[src/rtl/l2cache_control.sv]
// Sequencing controller for the 4-way, 8-set L2 cache datapath: tag check,
// LRU update, write-hit merge, dirty victim writeback, line allocate and replay.
module l2cache_control #(
  parameter int CNT_WIDTH = 16
) (
  input  logic                 clk,
  input  logic                 rst_n,
  input  logic                 l2_mem_read,
  input  logic                 l2_mem_write,
  input  logic                 hit,
  input  logic [3:0]           way_hit,
  input  logic [1:0]           pseudolru_out,
  input  logic                 dirtymux_out,
  input  logic                 pmem_resp,
  output logic                 l2_mem_resp,
  output logic [3:0]           data_write,
  output logic [3:0]           tag_write,
  output logic [3:0]           valid_write,
  output logic [3:0]           dirty_write,
  output logic [3:0]           dirty_in,
  output logic                 pseudolru_write,
  output logic                 rwmux_sel,
  output logic                 pmemmux_sel,
  output logic                 pmem_read,
  output logic                 pmem_write,
  output logic [CNT_WIDTH-1:0] hit_count,
  output logic [CNT_WIDTH-1:0] miss_count
);

  // state     | meaning
  // IDLE      | waiting for an L1-side request
  // CHECK     | tag lookup; completes on hit, picks victim on miss
  // WRITEBACK | dirty victim line written to pmem
  // ALLOCATE  | line fetched from pmem and filled into victim way
  typedef enum logic [1:0] {
    IDLE      = 2'd0,
    CHECK     = 2'd1,
    WRITEBACK = 2'd2,
    ALLOCATE  = 2'd3
  } state_t;

  localparam logic [CNT_WIDTH-1:0] CNT_MAX = {CNT_WIDTH{1'b1}};

  state_t     state, state_nxt;
  logic [1:0] victim, victim_nxt;
  logic       replay, replay_nxt;
  logic       hit_inc, miss_inc;
  logic       req, is_write;
  logic [3:0] victim_onehot;

  assign req           = l2_mem_read | l2_mem_write;
  // Simultaneous read and write is serviced as a write.
  assign is_write      = l2_mem_write;
  assign victim_onehot = 4'b0001 << victim;

  always_ff @(posedge clk or negedge rst_n) begin
    if (!rst_n) begin
      state  <= IDLE;
      victim <= 2'd0;
      replay <= 1'b0;
    end else begin
      state  <= state_nxt;
      victim <= victim_nxt;
      replay <= replay_nxt;
    end
  end

  always_ff @(posedge clk or negedge rst_n) begin
    if (!rst_n) begin
      hit_count  <= '0;
      miss_count <= '0;
    end else begin
      if (hit_inc && (hit_count != CNT_MAX))
        hit_count <= hit_count + 1'b1;
      if (miss_inc && (miss_count != CNT_MAX))
        miss_count <= miss_count + 1'b1;
    end
  end

  always_comb begin
    state_nxt       = state;
    victim_nxt      = victim;
    replay_nxt      = replay;
    hit_inc         = 1'b0;
    miss_inc        = 1'b0;
    l2_mem_resp     = 1'b0;
    data_write      = 4'b0000;
    tag_write       = 4'b0000;
    valid_write     = 4'b0000;
    dirty_write     = 4'b0000;
    dirty_in        = 4'b0000;
    pseudolru_write = 1'b0;
    rwmux_sel       = 1'b0;
    pmemmux_sel     = 1'b0;
    pmem_read       = 1'b0;
    pmem_write      = 1'b0;

    case (state)
      IDLE: begin
        if (req) begin
          state_nxt  = CHECK;
          replay_nxt = 1'b0;
        end
      end

      CHECK: begin
        if (!req) begin
          // Requester abandoned the access; quietly go back to idle.
          state_nxt = IDLE;
        end else if (hit) begin
          l2_mem_resp     = 1'b1;
          pseudolru_write = 1'b1;
          if (is_write) begin
            data_write  = way_hit;
            dirty_write = way_hit;
            dirty_in    = way_hit;
            rwmux_sel   = 1'b1;
          end
          hit_inc   = ~replay;
          state_nxt = IDLE;
        end else begin
          victim_nxt = pseudolru_out;
          miss_inc   = 1'b1;
          state_nxt  = dirtymux_out ? WRITEBACK : ALLOCATE;
        end
      end

      WRITEBACK: begin
        pmemmux_sel = 1'b1;
        pmem_write  = 1'b1;
        if (pmem_resp)
          state_nxt = ALLOCATE;
      end

      ALLOCATE: begin
        pmem_read = 1'b1;
        if (pmem_resp) begin
          data_write  = victim_onehot;
          tag_write   = victim_onehot;
          valid_write = victim_onehot;
          dirty_write = victim_onehot;
          state_nxt   = CHECK;
          replay_nxt  = 1'b1;
        end
      end

      default: state_nxt = IDLE;
    endcase
  end

endmodule

[config.mk]
export PLATFORM = asap7
export DESIGN_NAME = l2cache_control
export DESIGN_NICKNAME = d
export VERILOG_FILES = /design/src/rtl/l2cache_control.sv
export SDC_FILE = /design/constraint.sdc
export NUM_CORES = 1
export LEC_CHECK = 0
export ABC_AREA = 1
export BUFFER_PORTS_ARGS = -buffer_cell BUFx2_ASAP7_75t_R
export CAP_MARGIN = 20
export CORE_MARGIN = 1
export CORE_UTILIZATION = 60
export CORNER = TC
export CTS_CLUSTER_SIZE = 25
export DETAILED_ROUTE_END_ITERATION = 7
export PLACE_DENSITY = 0.89
export RECOVER_POWER = 100
export SYNTH_ARGS = -nofsm -noshare
export SYNTH_HDL_FRONTEND = slang
export SYNTH_SLANG_ARGS = --single-unit
export TNS_END_PERCENT = 100
[constraint.sdc]
# times in ps, capacitances in fF
create_clock -name clk -period 610 [get_ports clk]
set_input_delay 61 -clock clk [delete_from_list [all_inputs] [get_ports clk]]
set_output_delay 61 -clock clk [all_outputs]
set_load 1 [all_outputs]
[asap7_excerpts/config.mk]
# Some lines of asap7/config.mk
# The design's config.mk overrides what is set with ?=.
export DONT_USE_CELLS          = *x1p*_ASAP7* *xp*_ASAP7*
export DONT_USE_CELLS          += SDF* ICG*
export MIN_ROUTING_LAYER       ?= M2
export MIN_CLK_ROUTING_LAYER   ?= M4
export MAX_ROUTING_LAYER       ?= M7
[asap7_excerpts/tech.lef]
# Some lines of asap7/lef/asap7_tech_1x_201209.lef
LAYER M1
  TYPE ROUTING ;
  DIRECTION VERTICAL ;
  PITCH 0.036 ;
  WIDTH 0.018 ;
END M1
LAYER M2
  TYPE ROUTING ;
  DIRECTION HORIZONTAL ;
  WIDTH 0.018 ;
  PITCH 0.045 0.036 ;
END M2
LAYER M3
  TYPE ROUTING ;
  DIRECTION VERTICAL ;
  PITCH 0.036 ;
  WIDTH 0.018 ;
END M3
LAYER M4
  TYPE ROUTING ;
  DIRECTION HORIZONTAL ;
  PITCH 0.048 ;
  WIDTH 0.024 ;
END M4
LAYER M5
  TYPE ROUTING ;
  DIRECTION VERTICAL ;
  PITCH 0.048 ;
  WIDTH 0.024 ;
END M5
LAYER M6
  TYPE ROUTING ;
  DIRECTION HORIZONTAL ;
  PITCH 0.064 ;
  WIDTH 0.032 ;
END M6
LAYER M7
  TYPE ROUTING ;
  DIRECTION VERTICAL ;
  PITCH 0.064 ;
  WIDTH 0.032 ;
  TYPE ROUTING ;
  DIRECTION VERTICAL ;
END M7
# Some lines of asap7/lef/asap7sc7p5t_28_R_1x_220121a.lef
SITE asap7sc7p5t
  CLASS CORE ;
  SIZE 0.054 BY 0.270 ;
END asap7sc7p5t
[asap7_excerpts/setRC.tcl]
# Some lines of asap7/setRC.tcl
# Resistance in kohm and capacitance in fF, per um of wire. Final timing uses extracted values instead.
set_layer_rc -layer M2 -resistance 4.62311E-02 -capacitance 1.84542E-01
set_layer_rc -layer M3 -resistance 3.63251E-02 -capacitance 1.53955E-01
set_layer_rc -layer M4 -resistance 2.03083E-02 -capacitance 1.89434E-01
set_layer_rc -layer M5 -resistance 1.93005E-02 -capacitance 1.71593E-01
set_layer_rc -layer M6 -resistance 1.18619E-02 -capacitance 1.76146E-01
set_layer_rc -layer M7 -resistance 1.25311E-02 -capacitance 1.47030E-01
set_wire_rc -signal -resistance 3.23151E-02 -capacitance 1.73323E-01
set_wire_rc -clock -resistance 5.13971E-02 -capacitance 1.44549E-01
[asap7_excerpts/cells.lib]
/* Parts of the Liberty data used for synthesis and timing (excerpt, values as in the source).
   Cells: for some kinds of gate, the type with the most instances after synthesis (run 1). It also
   covers part of the worst setup path after layout (run 1). Delay tables are given for some arcs of
   that path, cut to the rows and columns near its slews and loads. Where several tables fit an
   arc's edges, the slowest sets its delay; tables that set no delay on this path are left out. The
   other tables are samples, cut to their first index points. All files have the units and
   conditions of the first. Other cells, attributes and tables are omitted. */
/* asap7/lib/NLDM/asap7sc7p5t_INVBUF_RVT_TT_nldm_220122.lib.gz */
library (asap7sc7p5t_INVBUF_RVT_TT_nldm_211120) {
  delay_model : table_lookup;
  capacitive_load_unit (1,ff);
  leakage_power_unit : "1pW";
  time_unit : "1ps";
  voltage_unit : "1V";
  input_threshold_pct_fall : 50;
  input_threshold_pct_rise : 50;
  nom_temperature : 25;
  nom_voltage : 0.7;
  output_threshold_pct_fall : 50;
  output_threshold_pct_rise : 50;
  slew_lower_threshold_pct_fall : 10;
  slew_lower_threshold_pct_rise : 10;
  slew_upper_threshold_pct_fall : 90;
  slew_upper_threshold_pct_rise : 90;
  operating_conditions (PVT_0P7V_25C) {
    process : 1;
    temperature : 25;
    voltage : 0.7;
  }
  lu_table_template (delay_template_7x7_x1) {
    variable_1 : input_net_transition;
    variable_2 : total_output_net_capacitance;
  }
  cell (INVx1_ASAP7_75t_R) {
    area : 0.04374;
    leakage_power () {
      value : 51.1588;
    }
    pin (Y) {
      direction : output;
      function : "!A";
      timing () {
        related_pin : "A";
        timing_sense : negative_unate;
        timing_type : combinational;
        cell_fall (delay_template_7x7_x1) {
          index_1 ("40, 80, 160, 320");
          index_2 ("5.76, 11.52");
          values ( \
            "35.049, 53.655", \
            "47.1425, 68.0362", \
            "63.7283, 92.1292", \
            "85.3283, 124.678" \
          );
        }
      }
    }
    pin (A) {
      direction : input;
      capacitance : 0.619928;
    }
  }
}
/* asap7/lib/NLDM/asap7sc7p5t_SEQ_RVT_TT_nldm_220123.lib */
library (asap7sc7p5t_SEQ_RVT_TT_nldm_220123) {
  lu_table_template (delay_template_7x7) {
    variable_1 : input_net_transition;
    variable_2 : total_output_net_capacitance;
  }
  cell (DFFASRHQNx1_ASAP7_75t_R) {
    area : 0.37908;
    pin (QN) {
      direction : output;
      function : "IQN";
      timing () {
        related_pin : "CLK";
        timing_sense : non_unate;
        timing_type : rising_edge;
        cell_fall (delay_template_7x7) {
          index_1 ("20, 40");
          index_2 ("2.88, 5.76, 11.52");
          values ( \
            "72.3062, 85.7377, 107.359", \
            "77.9739, 91.4094, 113.046" \
          );
        }
      }
    }
    pin (CLK) {
      direction : input;
      capacitance : 0.462899;
    }
    pin (D) {
      direction : input;
      capacitance : 0.561679;
    }
    pin (RESETN) {
      direction : input;
      capacitance : 0.73979;
    }
    pin (SETN) {
      direction : input;
      capacitance : 1.07945;
    }
    ff (IQN,IQNN) {
      clear : "!SETN";
      clocked_on : "CLK";
      next_state : "!D";
      preset : "!RESETN";
    }
  }
}
/* asap7/lib/NLDM/asap7sc7p5t_SIMPLE_RVT_TT_nldm_211120.lib.gz */
library (asap7sc7p5t_SIMPLE_RVT_TT_nldm_211120) {
  lu_table_template (delay_template_7x7_x1) {
    variable_1 : input_net_transition;
    variable_2 : total_output_net_capacitance;
  }
  power_lut_template (power_template_7x7_x1) {
    variable_1 : input_transition_time;
    variable_2 : total_output_net_capacitance;
  }
  cell (NAND2x1_ASAP7_75t_R) {
    area : 0.08748;
    leakage_power () {
      value : 91.2355;
    }
    pin (Y) {
      direction : output;
      function : "(!A) + (!B)";
    }
    pin (A) {
      direction : input;
      capacitance : 0.990183;
    }
    pin (B) {
      direction : input;
      capacitance : 0.990331;
    }
  }
  cell (NAND2x2_ASAP7_75t_R) {
    area : 0.1458;
    pin (Y) {
      direction : output;
      function : "(!A) + (!B)";
      timing () {
        related_pin : "A";
        timing_sense : negative_unate;
        timing_type : combinational;
        cell_rise (delay_template_7x7_x1) {
          index_1 ("40, 80");
          index_2 ("1.44, 2.88");
          values ( \
            "21.1904, 25.2834", \
            "28.903, 34.6813" \
          );
        }
      }
    }
    pin (A) {
      direction : input;
      capacitance : 1.92205;
    }
    pin (B) {
      direction : input;
      capacitance : 2.03952;
    }
  }
  cell (NOR2x1_ASAP7_75t_R) {
    area : 0.08748;
    leakage_power () {
      value : 82.0628;
    }
    pin (Y) {
      direction : output;
      function : "(!A * !B)";
      timing () {
        related_pin : "B";
        timing_sense : negative_unate;
        timing_type : combinational;
        cell_fall (delay_template_7x7_x1) {
          index_1 ("20, 40");
          index_2 ("2.88, 5.76");
          values ( \
            "19.867, 29.299", \
            "26.2043, 36.3938" \
          );
        }
      }
      internal_power () {
        related_pin : "B";
        rise_power (power_template_7x7_x1) {
          index_1 ("5, 10, 20");
          index_2 ("0.72, 1.44, 2.88");
          values ( \
            "0.228081, 0.232551, 0.235763", \
            "0.22085, 0.227728, 0.229636", \
            "0.215885, 0.21955, 0.223622" \
          );
        }
      }
    }
    pin (A) {
      direction : input;
      capacitance : 1.00136;
    }
    pin (B) {
      direction : input;
      capacitance : 1.01718;
    }
  }
  cell (XOR2x1_ASAP7_75t_R) {
    area : 0.17496;
    pin (Y) {
      direction : output;
      function : "(A * !B) + (!A * B)";
      timing () {
        related_pin : "A";
        timing_sense : positive_unate;
        timing_type : combinational;
        when : "!B";
        cell_rise (delay_template_7x7_x1) {
          index_1 ("80, 160, 320");
          index_2 ("0.72, 1.44");
          values ( \
            "33.1497, 36.1852", \
            "41.6368, 44.7842", \
            "52.1704, 55.5787" \
          );
        }
      }
    }
    pin (A) {
      direction : input;
      capacitance : 1.519;
    }
    pin (B) {
      direction : input;
      capacitance : 1.52258;
    }
  }
}
; Use of the excerpt's cells after synthesis (run 1)
[synth_cell_usage]
columns = cell_type, n, area_um2
row1 = NOR2x1, 47, 4.112
row2 = NAND2x1, 45, 3.937
row3 = INVx1, 42, 1.837
row4 = DFFASRHQNx1, 37, 14.026
row5 = NAND2x2, 6, 0.875
row6 = XOR2x1, 1, 0.175
row7 = types not in the excerpt (22), 134, 16.228
row8 = all cells, 312, 41.188

; Cell delays on the worst setup path of the routed design (run 1)
; With extracted wires. A load is pins plus wire; the timer also models wire resistance, so a delay can differ from the table's value at that load.
[layout_launch]
path_kind = flip-flop to flip-flop
launch_clock_arrival_ps = 54.4
[layout_arcs]
columns = cell_type, arc, edges, wire_delay_in_ps, input_slew_ps, fanout, load_cap_fF, arc_delay_ps
row1 = DFFASRHQNx1, CLK->QN, rise->fall, 0.0, 39.1, 6, 7.76, 98.2
row2 = NAND2x2, A->Y, fall->rise, 0.9, 72.3, 3, 2.84, 32.6
row3 = NOR2x1, B->Y, rise->fall, 0.3, 33.5, 5, 3.97, 27.7
row4 = NAND3x1, A->Y, fall->rise, 0.4, 34.8, 11, 12.54, 66.9
row5 = INVx1, A->Y, rise->fall, 3.1, 127.6, 6, 7.54, 64.5
row6 = NAND2x1, B->Y, fall->rise, 0.5, 80.7, 10, 14.15, 89.4
row7 = XOR2x1, A->Y, rise->rise, 0.5, 138.9, 1, 0.64, 39.1
[layout_capture]
arrival_time_ps = 478.6
required_ps = 649.4
setup_slack_ps = 170.9

==> results of run 1 <==
cell usage in the layout (no fill, tap or decap), drive strengths merged:
| cell | n |
|---|---|
| NAND3 | 7 |
| OR2 | 1 |
| TIEHI | 37 |
| AND2 | 5 |
| NOR3 | 5 |
| OA21 | 2 |
| AO21 | 10 |
| NOR2 | 55 |
| AND3 | 7 |
| OR4 | 1 |
| INV | 48 |
| OAI21 | 32 |
| NAND2 | 51 |
| AOI21 | 6 |
| BUF | 76 |
| OR3 | 1 |
| AND4 | 5 |
| DFFASRHQN | 37 |
| XOR2 | 24 |
cells in the mapped netlist:
| cell type | instances | share of area, % |
|---|---|---|
| AND2x2 | 4 | 0.85 |
| AND2x6 | 1 | 0.42 |
| AND3x1 | 7 | 1.5 |
| AND4x1 | 5 | 1.2 |
| AO21x1 | 10 | 2.1 |
| AOI21x1 | 6 | 1.7 |
| BUFx2 | 11 | 1.9 |
| BUFx4f | 1 | 0.28 |
| BUFx6f | 4 | 1.4 |
| DFFASRHQNx1 | 37 | 34 |
| INVx1 | 42 | 4.5 |
| INVx3 | 3 | 0.53 |
| INVx6 | 1 | 0.28 |
| NAND2x1 | 45 | 9.6 |
| NAND2x2 | 6 | 2.1 |
| NAND3x1 | 6 | 2.3 |
| NAND3x2 | 1 | 0.71 |
| NOR2x1 | 47 | 10 |
| NOR2x2 | 8 | 2.8 |
| NOR3x1 | 5 | 1.9 |
| OA21x2 | 2 | 0.50 |
| OAI21x1 | 32 | 9.1 |
| OR2x2 | 1 | 0.21 |
| OR3x1 | 1 | 0.21 |
| OR4x1 | 1 | 0.25 |
| TIEHIx1 | 1 | 0.11 |
| XOR2x1 | 1 | 0.42 |
| XOR2x2 | 23 | 9.0 |
logic make-up after synthesis:
group / after synthesis
AOI/OAI and AO/OA: 50
xor gates and xnor gates: 24
buffers and inverters: 62
DFF: 37
other: 1
and+or+nand+nor: 138
sequential cells by signal, indices dropped and copies added, names as in the netlist:
| name | count |
|---|---|
| replay | 1 |
| victim | 2 |
| hit_count | 16 |
| miss_count | 16 |
| state | 2 |
metal layers:
| layer | part of all wire, % | routed length, µm |
|---|---|---|
| M5 | 3.0 | 22 |
| M2 | 39 | 289 |
| M4 | 8.7 | 64 |
| M6 | 0 | 0 |
| M3 | 49 | 359 |
| M7 | 0 | 0 |
worst paths after layout:
kind | end | slack [ps] | start
min in group asynchronous | victim[1]$_DFFE_PN0P_ | 29 | rst_n
max in group asynchronous | hit_count[2]$_DFFE_PN0P_ | 544 | rst_n
hold reg to reg | replay$_DFFE_PN0P_ | 59 | replay$_DFFE_PN0P_
hold / removal | victim[1]$_DFFE_PN0P_ | 23 | pseudolru_out[1]
setup / recovery | hit_count[0]$_DFFE_PN0P_ | 171 | state[1]$_DFFE_PN0P_
setup reg to reg | hit_count[0]$_DFFE_PN0P_ | 171 | state[1]$_DFFE_PN0P_
worst max-delay path, delay by kind of cell, from the launching register on:
family / cells / cell delay, ps
xor gates and xnor gates: 1 / 39
and+or+nand+nor: 4 / 217
DFF: 1 / 98
buffers and inverters: 1 / 64
power breakdown:
| part | total (µW) | internal, µW | switching (µW) |
|---|---|---|---|
| clock network | 41.4 | 16.6 | 24.9 |
| registers | 107 | 78.7 | 28.2 |
| logic | 138 | 60.8 | 76.8 |
metrics by stage:
step                setup slack (ps)  cell area, µm²  total power (µW)
floorplan                        343            42.8               228
global placement                 281            48.1               251
global route                     151            48.2               296
finish                           171            48.2               286
detailed placement               277            48.1               253
CTS                              269            48.8               294
cell type report:
type / instances / area, µm²
inverters: 46 / 2.07
well taps: 60 / 1.75
fillers: 377 / 18.2
tie cells: 37 / 1.62
repair buffers: 70 / 5.10
clock buffers: 6 / 0.569
clock inverters: 2 / 0.146
flip-flops and latches: 37 / 14.0
multi-input cells: 212 / 23.0
==> results.sh, run 1 <==
export IMPL_status="completed"
export IMPL_postSynthCellCount=312
export IMPL_synth_comb_area_leader="simple AND/OR/NAND/NOR gates"
export IMPL_timing_clock_skew_ps=6.28
export IMPL_grt_util_m2_pct=19.1
export IMPL_slew_headroom_pct=49.0
export IMPL_grt_busiest_layer="M2"
export IMPL_min_period_over_period_pct=72.0
export IMPL_worstPathCellList="NAND2x2 -> NOR2x1 -> NAND3x1 -> INVx1 -> NAND2x1 -> XOR2x1"
export IMPL_clkLatencyLatePin_ps=54
export IMPL_antenna_cells=0
export IMPL_ys_ff_latch=37
export IMPL_core_region_area_um2=66.5
export IMPL_overflow=0
export IMPL_finalHoldViolations=0
export IMPL_numCtsBuffers=5
export IMPL_max_freq_mhz=2280
export IMPL_io_pins=71
export IMPL_rr_worst_depth=6
export IMPL_drtIter0Drc=57
export IMPL_crit_required_ps=649
export IMPL_grt_start_max_net_pins=38
export IMPL_maxSlewViolCount=0
export IMPL_cts_sinks=37
export IMPL_worst_setup_path_start_kind="flop"
export IMPL_cts_resized=0
export IMPL_crit_slowest_cell="DFFASRHQNx1"
export IMPL_grt_pass1_wl_um=1200
export IMPL_cp_end_kind="flop"
export IMPL_syn_to_final_growth_pct=17.1
export IMPL_synth_cell_types=28
export IMPL_htreeDepth=2
export IMPL_yosysWarningCount=1
export IMPL_grt_use_m4_pct=2.69
export IMPL_ant_nets=0
export IMPL_synth_area_um2=41.2
export IMPL_fin_util_pct=72.6
export IMPL_die_area_um2=106
export IMPL_post_drt_via_cell_ratio=5.90
export IMPL_cap_violations=0
export IMPL_grt_pass1_vias=2685
export IMPL_ys_seq_area_share_pct=34.1
export IMPL_synth_area_per_cell_um2=0.132
export IMPL_arrival_ps=479
export IMPL_rsz0062_at_grt="no"
export IMPL_holdWs_ps=22.7
export IMPL_drive_gt1_share_pct=29.0
export IMPL_clk_path_buf_depth=2
export IMPL_fp_dieW_um=10.3
export IMPL_synthAdderAreaFrac_pct=0
export IMPL_hold_path_depth=2
export IMPL_setup_violations_final=0
export IMPL_tightestPinTransition_ps=163
export IMPL_synth_simple_area_share_pct=34.2
export IMPL_pwr_density_cell_mw_per_mm2=5930
export IMPL_place_port_buffers=70
export IMPL_gp_congestion=0.550
export IMPL_place_inst=462
export IMPL_post_route_min_period_ps=439
export IMPL_irDropWorstVdd_mv=2.00
export IMPL_wl_per_cell_um=1.57
export IMPL_initial_core_util_pct=62.0
export IMPL_rows=30
export IMPL_drc=0
export IMPL_wl_um=736
export IMPL_cts_hold_buf=0
export IMPL_synth_compound_area_share_pct=13.4
export IMPL_globalRoutem3Util_pct=17.4
export IMPL_p_leak_uw=0.0362
export IMPL_synth_xor_area_share_pct=9.38
export IMPL_nets=422
export IMPL_max_stage_delay_ps=98
export IMPL_path_class="reg2reg"
export IMPL_cts_setup_buffers=0
export IMPL_hpwl_um=610
export IMPL_tns_ps=0
export IMPL_cp_max_fo=11
export IMPL_dr_pass1_iters=3
export IMPL_num_vias=2771
export IMPL_root_buffer="BUFx2"
export IMPL_cts_tree="built"
export IMPL_clkTransAtPathRegs_ps=39
export IMPL_die_h_um=10.3
export IMPL_track_usage_pct=8.55
export IMPL_layoutNonFillerInstCount=470
export IMPL_hold_class="in2reg"
Power figures use the tool's default switching activity.
==> run 2: changes to the inputs <==
ABC_AREA = 0   (was 1)
CORE_UTILIZATION = 53   (was 60)
PLACE_DENSITY = 0.83   (was 0.89)
clock period = 420 ps   (was 610 ps; I/O delays follow)
==> results.sh, run 2 <==
export IMPL_synthAdderAreaFrac_pct=0
export IMPL_multiInputGateArea_um2=13.4
export IMPL_synth_top_cell_area_share_pct=46.2
export IMPL_crit_required_ps=457
export IMPL_mostFrequentLayoutCell="BUFx2"
export IMPL_yosysMostFrequentCell="INVx1"
export IMPL_status="completed"
export IMPL_dr_pass1_iters=4
export IMPL_cts_tree="built"
export IMPL_grt_start_max_net_pins=38
export IMPL_p_sw_uw=159
export IMPL_antenna_cells=0
export IMPL_rsz0062_at_grt="no"
export IMPL_initial_core_util_pct=55.4
export IMPL_num_vias=2222
export IMPL_synth_comb_area_leader="simple AND/OR/NAND/NOR gates"
export IMPL_overflow=0
export IMPL_synth_area_leaders="DFFASRHQNx1 46%, XNOR2x2 8.5%, INVx1 5.8%"
export IMPL_hpwl_um=468
export IMPL_synth_cell_types=24
export IMPL_netSwitchingFraction_pct=39.1
export IMPL_power_frac_clock_pct=13.4
export IMPL_ys_top_cells_by_count="40 x INVx1, 37 x DFFASRHQNx1, 16 x XNOR2x2"
export IMPL_reg2reg_from="miss_count[1]$_DFFE_PN0P_"
export IMPL_drive_gt1_share_pct=39.4
export IMPL_die_h_um=9.57
export IMPL_largestRegisters="hit_count: 16 flops, miss_count: 16 flops"
export IMPL_post_route_min_period_ps=355
export IMPL_synth_area_per_cell_um2=0.139
export IMPL_maxSlewViolCount=0
export IMPL_synth_xor_area_share_pct=9.61
export IMPL_cts_resized=0
export IMPL_postSynthCellCount=218
export IMPL_seq_area_um2=14.0
export IMPL_irDropWorstVdd_mv=2.45
export IMPL_cts_sinks=37
export IMPL_hold_class="in2async"
export IMPL_slew_headroom_pct=50.7
export IMPL_rows=27
export IMPL_track_usage_pct=8.11
export IMPL_p_seq_share_pct=44.7
export IMPL_core_region_area_um2=54.7
export IMPL_post_drt_via_cell_ratio=5.94
export IMPL_wl_um=571
export IMPL_syn_to_final_growth_pct=26.3
export IMPL_grt_pass1_wl_um=943
export IMPL_numCtsBuffers=5
export IMPL_dominantRegCellSynth="DFFASRHQNx1"
export IMPL_final_cell_mix="78 x BUFx2, 40 x INVx1, 37 x DFFASRHQNx1, 37 x TIEHIx1, 16 x XNOR2x2"
export IMPL_synth_compound_area_share_pct=7.64
export IMPL_p_leak_uw=0.0263
export IMPL_timing_clock_skew_ps=5.55
export IMPL_cap_violations=0
export IMPL_wl_per_cell_um=1.53
export IMPL_worstPathCellList="OR5x1 -> OR5x1 -> OR4x1 -> OR5x1 -> XNOR2x1"
export IMPL_crit_path_start="miss_count[1]$_DFFE_PN0P_"
export IMPL_place_port_buffers=70
export IMPL_synth_simple_area_share_pct=26.8
export IMPL_clk_path_buf_depth=2
export IMPL_cp_num_buf_inv=0
export IMPL_ant_nets=0
export IMPL_cp_num_cells=5
export IMPL_worst_setup_path_start_kind="flop"
export IMPL_die_area_um2=91.5
export IMPL_p_total_uw=408
export IMPL_internal_power_uw=249
export IMPL_endpoint="miss_count[11]$_DFFE_PN0P_"
export IMPL_cp_max_fo=6
export IMPL_min_period_over_period_pct=84.6
export IMPL_yosysWarningCount=1
export IMPL_finalHoldViolations=0
export IMPL_crit_family="simple AND/OR/NAND/NOR gates"
export IMPL_synth_area_um2=30.3
export IMPL_io_pins=71
export IMPL_setup_violations_final=0
export IMPL_fillers=302
export IMPL_rr_worst_depth=5
export IMPL_gp_congestion=0.516
export IMPL_path_class="reg2reg"
export IMPL_nets=332
export IMPL_root_buffer="BUFx2"
export IMPL_clkLatencyLatePin_ps=55
export IMPL_rr_endpoint="miss_count[11]$_DFFE_PN0P_"
export IMPL_cp_end_kind="flop"
export IMPL_ys_ff_latch=37
export IMPL_crit_slowest_cell="DFFASRHQNx1"
export IMPL_power_frac_comb_pct=41.9
export IMPL_pwr_density_cell_mw_per_mm2=10600
export IMPL_drtIter0Drc=48
export IMPL_clkTransAtPathRegs_ps=39
export IMPL_ys_seq_area_share_pct=46.2
export IMPL_critPathMostFrequentCell="OR5x1"
export IMPL_arrival_ps=393
export IMPL_tightestPinTransition_ps=158
export IMPL_fp_dieW_um=9.57
export IMPL_drc=0
export IMPL_htreeDepth=2
export IMPL_max_stage_delay_ps=84
export IMPL_yosysTopAreaCell="DFFASRHQNx1"
export IMPL_async_flop_share_pct=100
export IMPL_tns_ps=0
export IMPL_grt_pass1_vias=2241
export IMPL_max_freq_mhz=2810
export IMPL_r2r_slack_ps=65
## run 2: cell types whose count changed after synthesis, moves of 6 or more
cell     change
AND2x2      +11
NAND2x1     -41
NAND2x2      -6
NAND3x1      -6
NOR2x1      -32
NOR2x2       -8
OAI21x1     -28
OR2x2        +7
OR3x1       +10
OR4x1       +13
OR5x1        +9
XNOR2x2     +16
XOR2x2      -23
## run 2: cell families after synthesis
group,after synthesis
compound gates,21
flops,37
buf+inv,56
xor+xnor,18
simple gates,85
other cells,1
## run 2: timing repair
action,in CTS,in global routing
hold endpoints to repair,1,1
hold buffers,1,1
setup buffers,0,0
## run 2: metal layers
metal	GRT usage, %	wire length (µm)
M7	0	0
M6	0	0
M5	3.31	43
M4	3.77	55
M3	17.5	297
M2	14.9	174
## run 2: worst reg2reg max path, stage delays in order (launching register included)
cell	delay, ps
DFFASRHQNx1	84
OR5x1	56
OR5x1	65
OR4x1	61
OR5x1	58
XNOR2x1	14
## run 2: layout make-up
class	count	area share, %
Inverter	41	4.72
Multi-Input combinational cell	124	34.8
Clock inverter	3	0.685
Tap cell	54	4.11
Sequential cell	37	36.6
Clock buffer	5	0.951
Tie cell	37	4.22
Timing Repair Buffer	73	13.9
## run 2: worst min path at each step
stage                     depth (start not counted)                    endpoint  slack [ps]                      start
after floorplan                                   0    hit_count[0]$_DFFE_PN0P_          21                      rst_n
after global placement                            1   hit_count[15]$_DFFE_PN0P_          59  hit_count[15]$_DFFE_PN0P_
after detailed placement                          1   hit_count[15]$_DFFE_PN0P_          60  hit_count[15]$_DFFE_PN0P_
after CTS                                         2       victim[1]$_DFFE_PN0P_         0.8           pseudolru_out[1]
after global routing                              1   miss_count[7]$_DFFE_PN0P_          11                      rst_n
final                                             1  miss_count[14]$_DFFE_PN0P_           9                      rst_n
## run 2: power groups by stage
stage / clock [µW] / sequential (µW) / combinational [µW]
5_1_grt: 58.0 / 185 / 181
6_report: 54.5 / 182 / 171
4_1_cts: 55.8 / 182 / 173
2_1_floorplan: 0 / 176 / 128
3_3_place_gp: 0 / 184 / 170
3_5_place_dp: 0 / 186 / 172
## run 2: metrics by stage
| step | utilization (%) | worst slack [ps] | cell area [µm²] | std cells | hold WS, ps |
|---|---|---|---|---|---|
| global placement | 68.7 | 73.3 | 37.6 | 364 | 58.6 |
| floorplan | - | 80.9 | 31.9 | 254 | 20.8 |
| finish | 70.1 | 64.8 | 38.3 | 374 | 9.43 |
| global route | 70.1 | 57.0 | 38.3 | 374 | 11.1 |
| detailed placement | 68.7 | 68.9 | 37.6 | 364 | 60.5 |
| CTS | 69.9 | 64.9 | 38.3 | 373 | 0.830 |
==> run 3: changes to the inputs <==
clock period = 340 ps   (was 420 ps; I/O delays follow)
==> results.sh, run 3 (same netlist as run 2, synthesis figures left out) <==
export IMPL_reg2reg_from="miss_count[2]$_DFFE_PN0P_"
export IMPL_grt_pass1_wl_um=931
export IMPL_final_cell_mix="86 x BUFx2, 40 x INVx1, 37 x DFFASRHQNx1, 37 x TIEHIx1, 16 x XNOR2x2"
export IMPL_drtIter0Drc=60
export IMPL_timing_clock_skew_ps=5.48
export IMPL_die_area_um2=91.5
export IMPL_largestRegisters="hit_count: 16 flops, miss_count: 16 flops"
export IMPL_core_region_area_um2=54.7
export IMPL_initial_core_util_pct=55.4
export IMPL_mostFrequentLayoutCell="BUFx2"
export IMPL_drc=0
export IMPL_worst_setup_path_start_kind="flop"
export IMPL_p_seq_share_pct=40.9
export IMPL_fillers=309
export IMPL_pwr_density_cell_mw_per_mm2=13400
export IMPL_cp_end_kind="flop"
export IMPL_power_frac_comb_pct=44.2
export IMPL_setup_violations_final=0
export IMPL_antenna_cells=0
export IMPL_max_freq_mhz=3100
export IMPL_p_leak_uw=0.0274
export IMPL_cts_sinks=37
export IMPL_overflow=0
export IMPL_cp_max_fo=4
export IMPL_internal_power_uw=327
export IMPL_root_buffer="BUFx2"
export IMPL_hold_class="in2async"
export IMPL_cts_tree="built"
export IMPL_post_route_min_period_ps=322
export IMPL_crit_slowest_cell="DFFASRHQNx1"
export IMPL_maxSlewViolCount=0
export IMPL_worstPathCellList="OR5x1 -> OR5x1 -> OR4x1 -> OR5x1 -> XNOR2x1"
export IMPL_htreeDepth=2
export IMPL_tightestPinTransition_ps=156
export IMPL_dr_pass1_iters=3
export IMPL_setup_slack_ps=17.9
export IMPL_wl_per_cell_um=1.46
export IMPL_wl_um=560
export IMPL_post_drt_via_cell_ratio=5.92
export IMPL_crit_path_start="miss_count[2]$_DFFE_PN0P_"
export IMPL_syn_to_final_growth_pct=29.0
export IMPL_dpl_instance_area_um2=38.4
export IMPL_num_vias=2267
export IMPL_p_sw_uw=196
export IMPL_rsz0062_at_grt="no"
export IMPL_hpwl_um=463
export IMPL_cp_num_buf_inv=0
export IMPL_nets=341
export IMPL_max_stage_delay_ps=75
export IMPL_path_class="reg2reg"
export IMPL_critPathMostFrequentCell="OR5x1"
export IMPL_rows=27
export IMPL_numCtsBuffers=5
export IMPL_arrival_ps=359
export IMPL_seq_area_um2=14.0
export IMPL_place_port_buffers=70
export IMPL_ant_nets=0
export IMPL_layoutNonFillerInstCount=383
export IMPL_track_usage_pct=7.96
export IMPL_clkLatencyLatePin_ps=54
export IMPL_place_inst=373
export IMPL_grt_pass1_vias=2228
export IMPL_die_h_um=9.57
export IMPL_design_area_um2=39.1
export IMPL_min_period_over_period_pct=94.7
export IMPL_gp_congestion=0.514
export IMPL_clk_path_buf_depth=2
export IMPL_io_pins=71
export IMPL_power_frac_clock_pct=14.9
export IMPL_netSwitchingFraction_pct=37.5
export IMPL_multiInputGateArea_um2=13.4
export IMPL_slew_headroom_pct=51.2
export IMPL_pre_cts_ws_ps=21.6
export IMPL_cap_violations=0
export IMPL_grt_start_max_net_pins=38
export IMPL_tns_ps=0
export IMPL_fp_dieW_um=9.57
export IMPL_crit_required_ps=377
export IMPL_clkTransAtPathRegs_ps=38
export IMPL_drive_gt1_share_pct=41.0
export IMPL_irDropWorstVdd_mv=3.13
export IMPL_status="completed"
export IMPL_finalHoldViolations=0
export IMPL_crit_family="simple AND/OR/NAND/NOR gates"
run 3: cell types whose count changed in the layout (fill, tap and decap cells not counted), sizes merged:
cell  previous run  this run
INV             44        43
BUF             78        88
run 3: layout make-up:
cell class	count	area share, %
Inverter	41	4.62
Tie cell	37	4.13
Clock buffer	6	1.45
Sequential cell	37	35.8
Timing Repair Buffer	82	15.3
Clock inverter	2	0.521
Multi-Input combinational cell	124	34.1
Tap cell	54	4.02
run 3: power groups by stage:
stage	sequential, µW	clock, µW	combinational, µW
2_1_floorplan	218	0	158
3_3_place_gp	217	0	235
3_5_place_dp	219	0	237
4_1_cts	214	79.4	238
5_1_grt	218	82.9	245
6_report	214	77.9	231
run 3: final timing paths:
path / endpoint / slack (ps) / depth (start not counted)
max in group asynchronous: hit_count[4]$_DFFE_PN0P_ / 302 / 1
hold reg to reg: hit_count[15]$_DFFE_PN0P_ / 57 / 1
min in group clk: victim[0]$_DFFE_PN0P_ / 11 / 3
setup / recovery: miss_count[11]$_DFFE_PN0P_ / 18 / 5
hold / removal: miss_count[7]$_DFFE_PN0P_ / 2 / 1
setup reg to reg: miss_count[11]$_DFFE_PN0P_ / 18 / 5
run 3: worst reg2reg max path: stages, from the launching register on:
cell	delay [ps]
DFFASRHQNx1	75
OR5x1	56
OR5x1	54
OR4x1	50
OR5x1	55
XNOR2x1	14
run 3: metal layers:
metal	track usage [%]	up-vias	wire (µm)
M1	-	879	-
M2	15.0	1194	175
M3	16.8	139	285
M4	3.17	55	56
M5	3.79	0	43
M6	0	0	0
M7	0	-	0
run 3: what timing repair did:
item,4_1_cts,5_1_grt
resized for setup,0,0
setup buffers,0,0
hold buffers,2,0
hold endpoints to repair,2,0
run 3: per-stage QoR:
step,utilization [%],hold slack (ps),total power [µW]
final,71.5,2.00,523
after global routing,71.5,5.33,545
after CTS,71.8,3.86,531
after detailed placement,70.1,60.1,456
after global placement,70.1,58.6,452
after floorplan,-,12.8,376
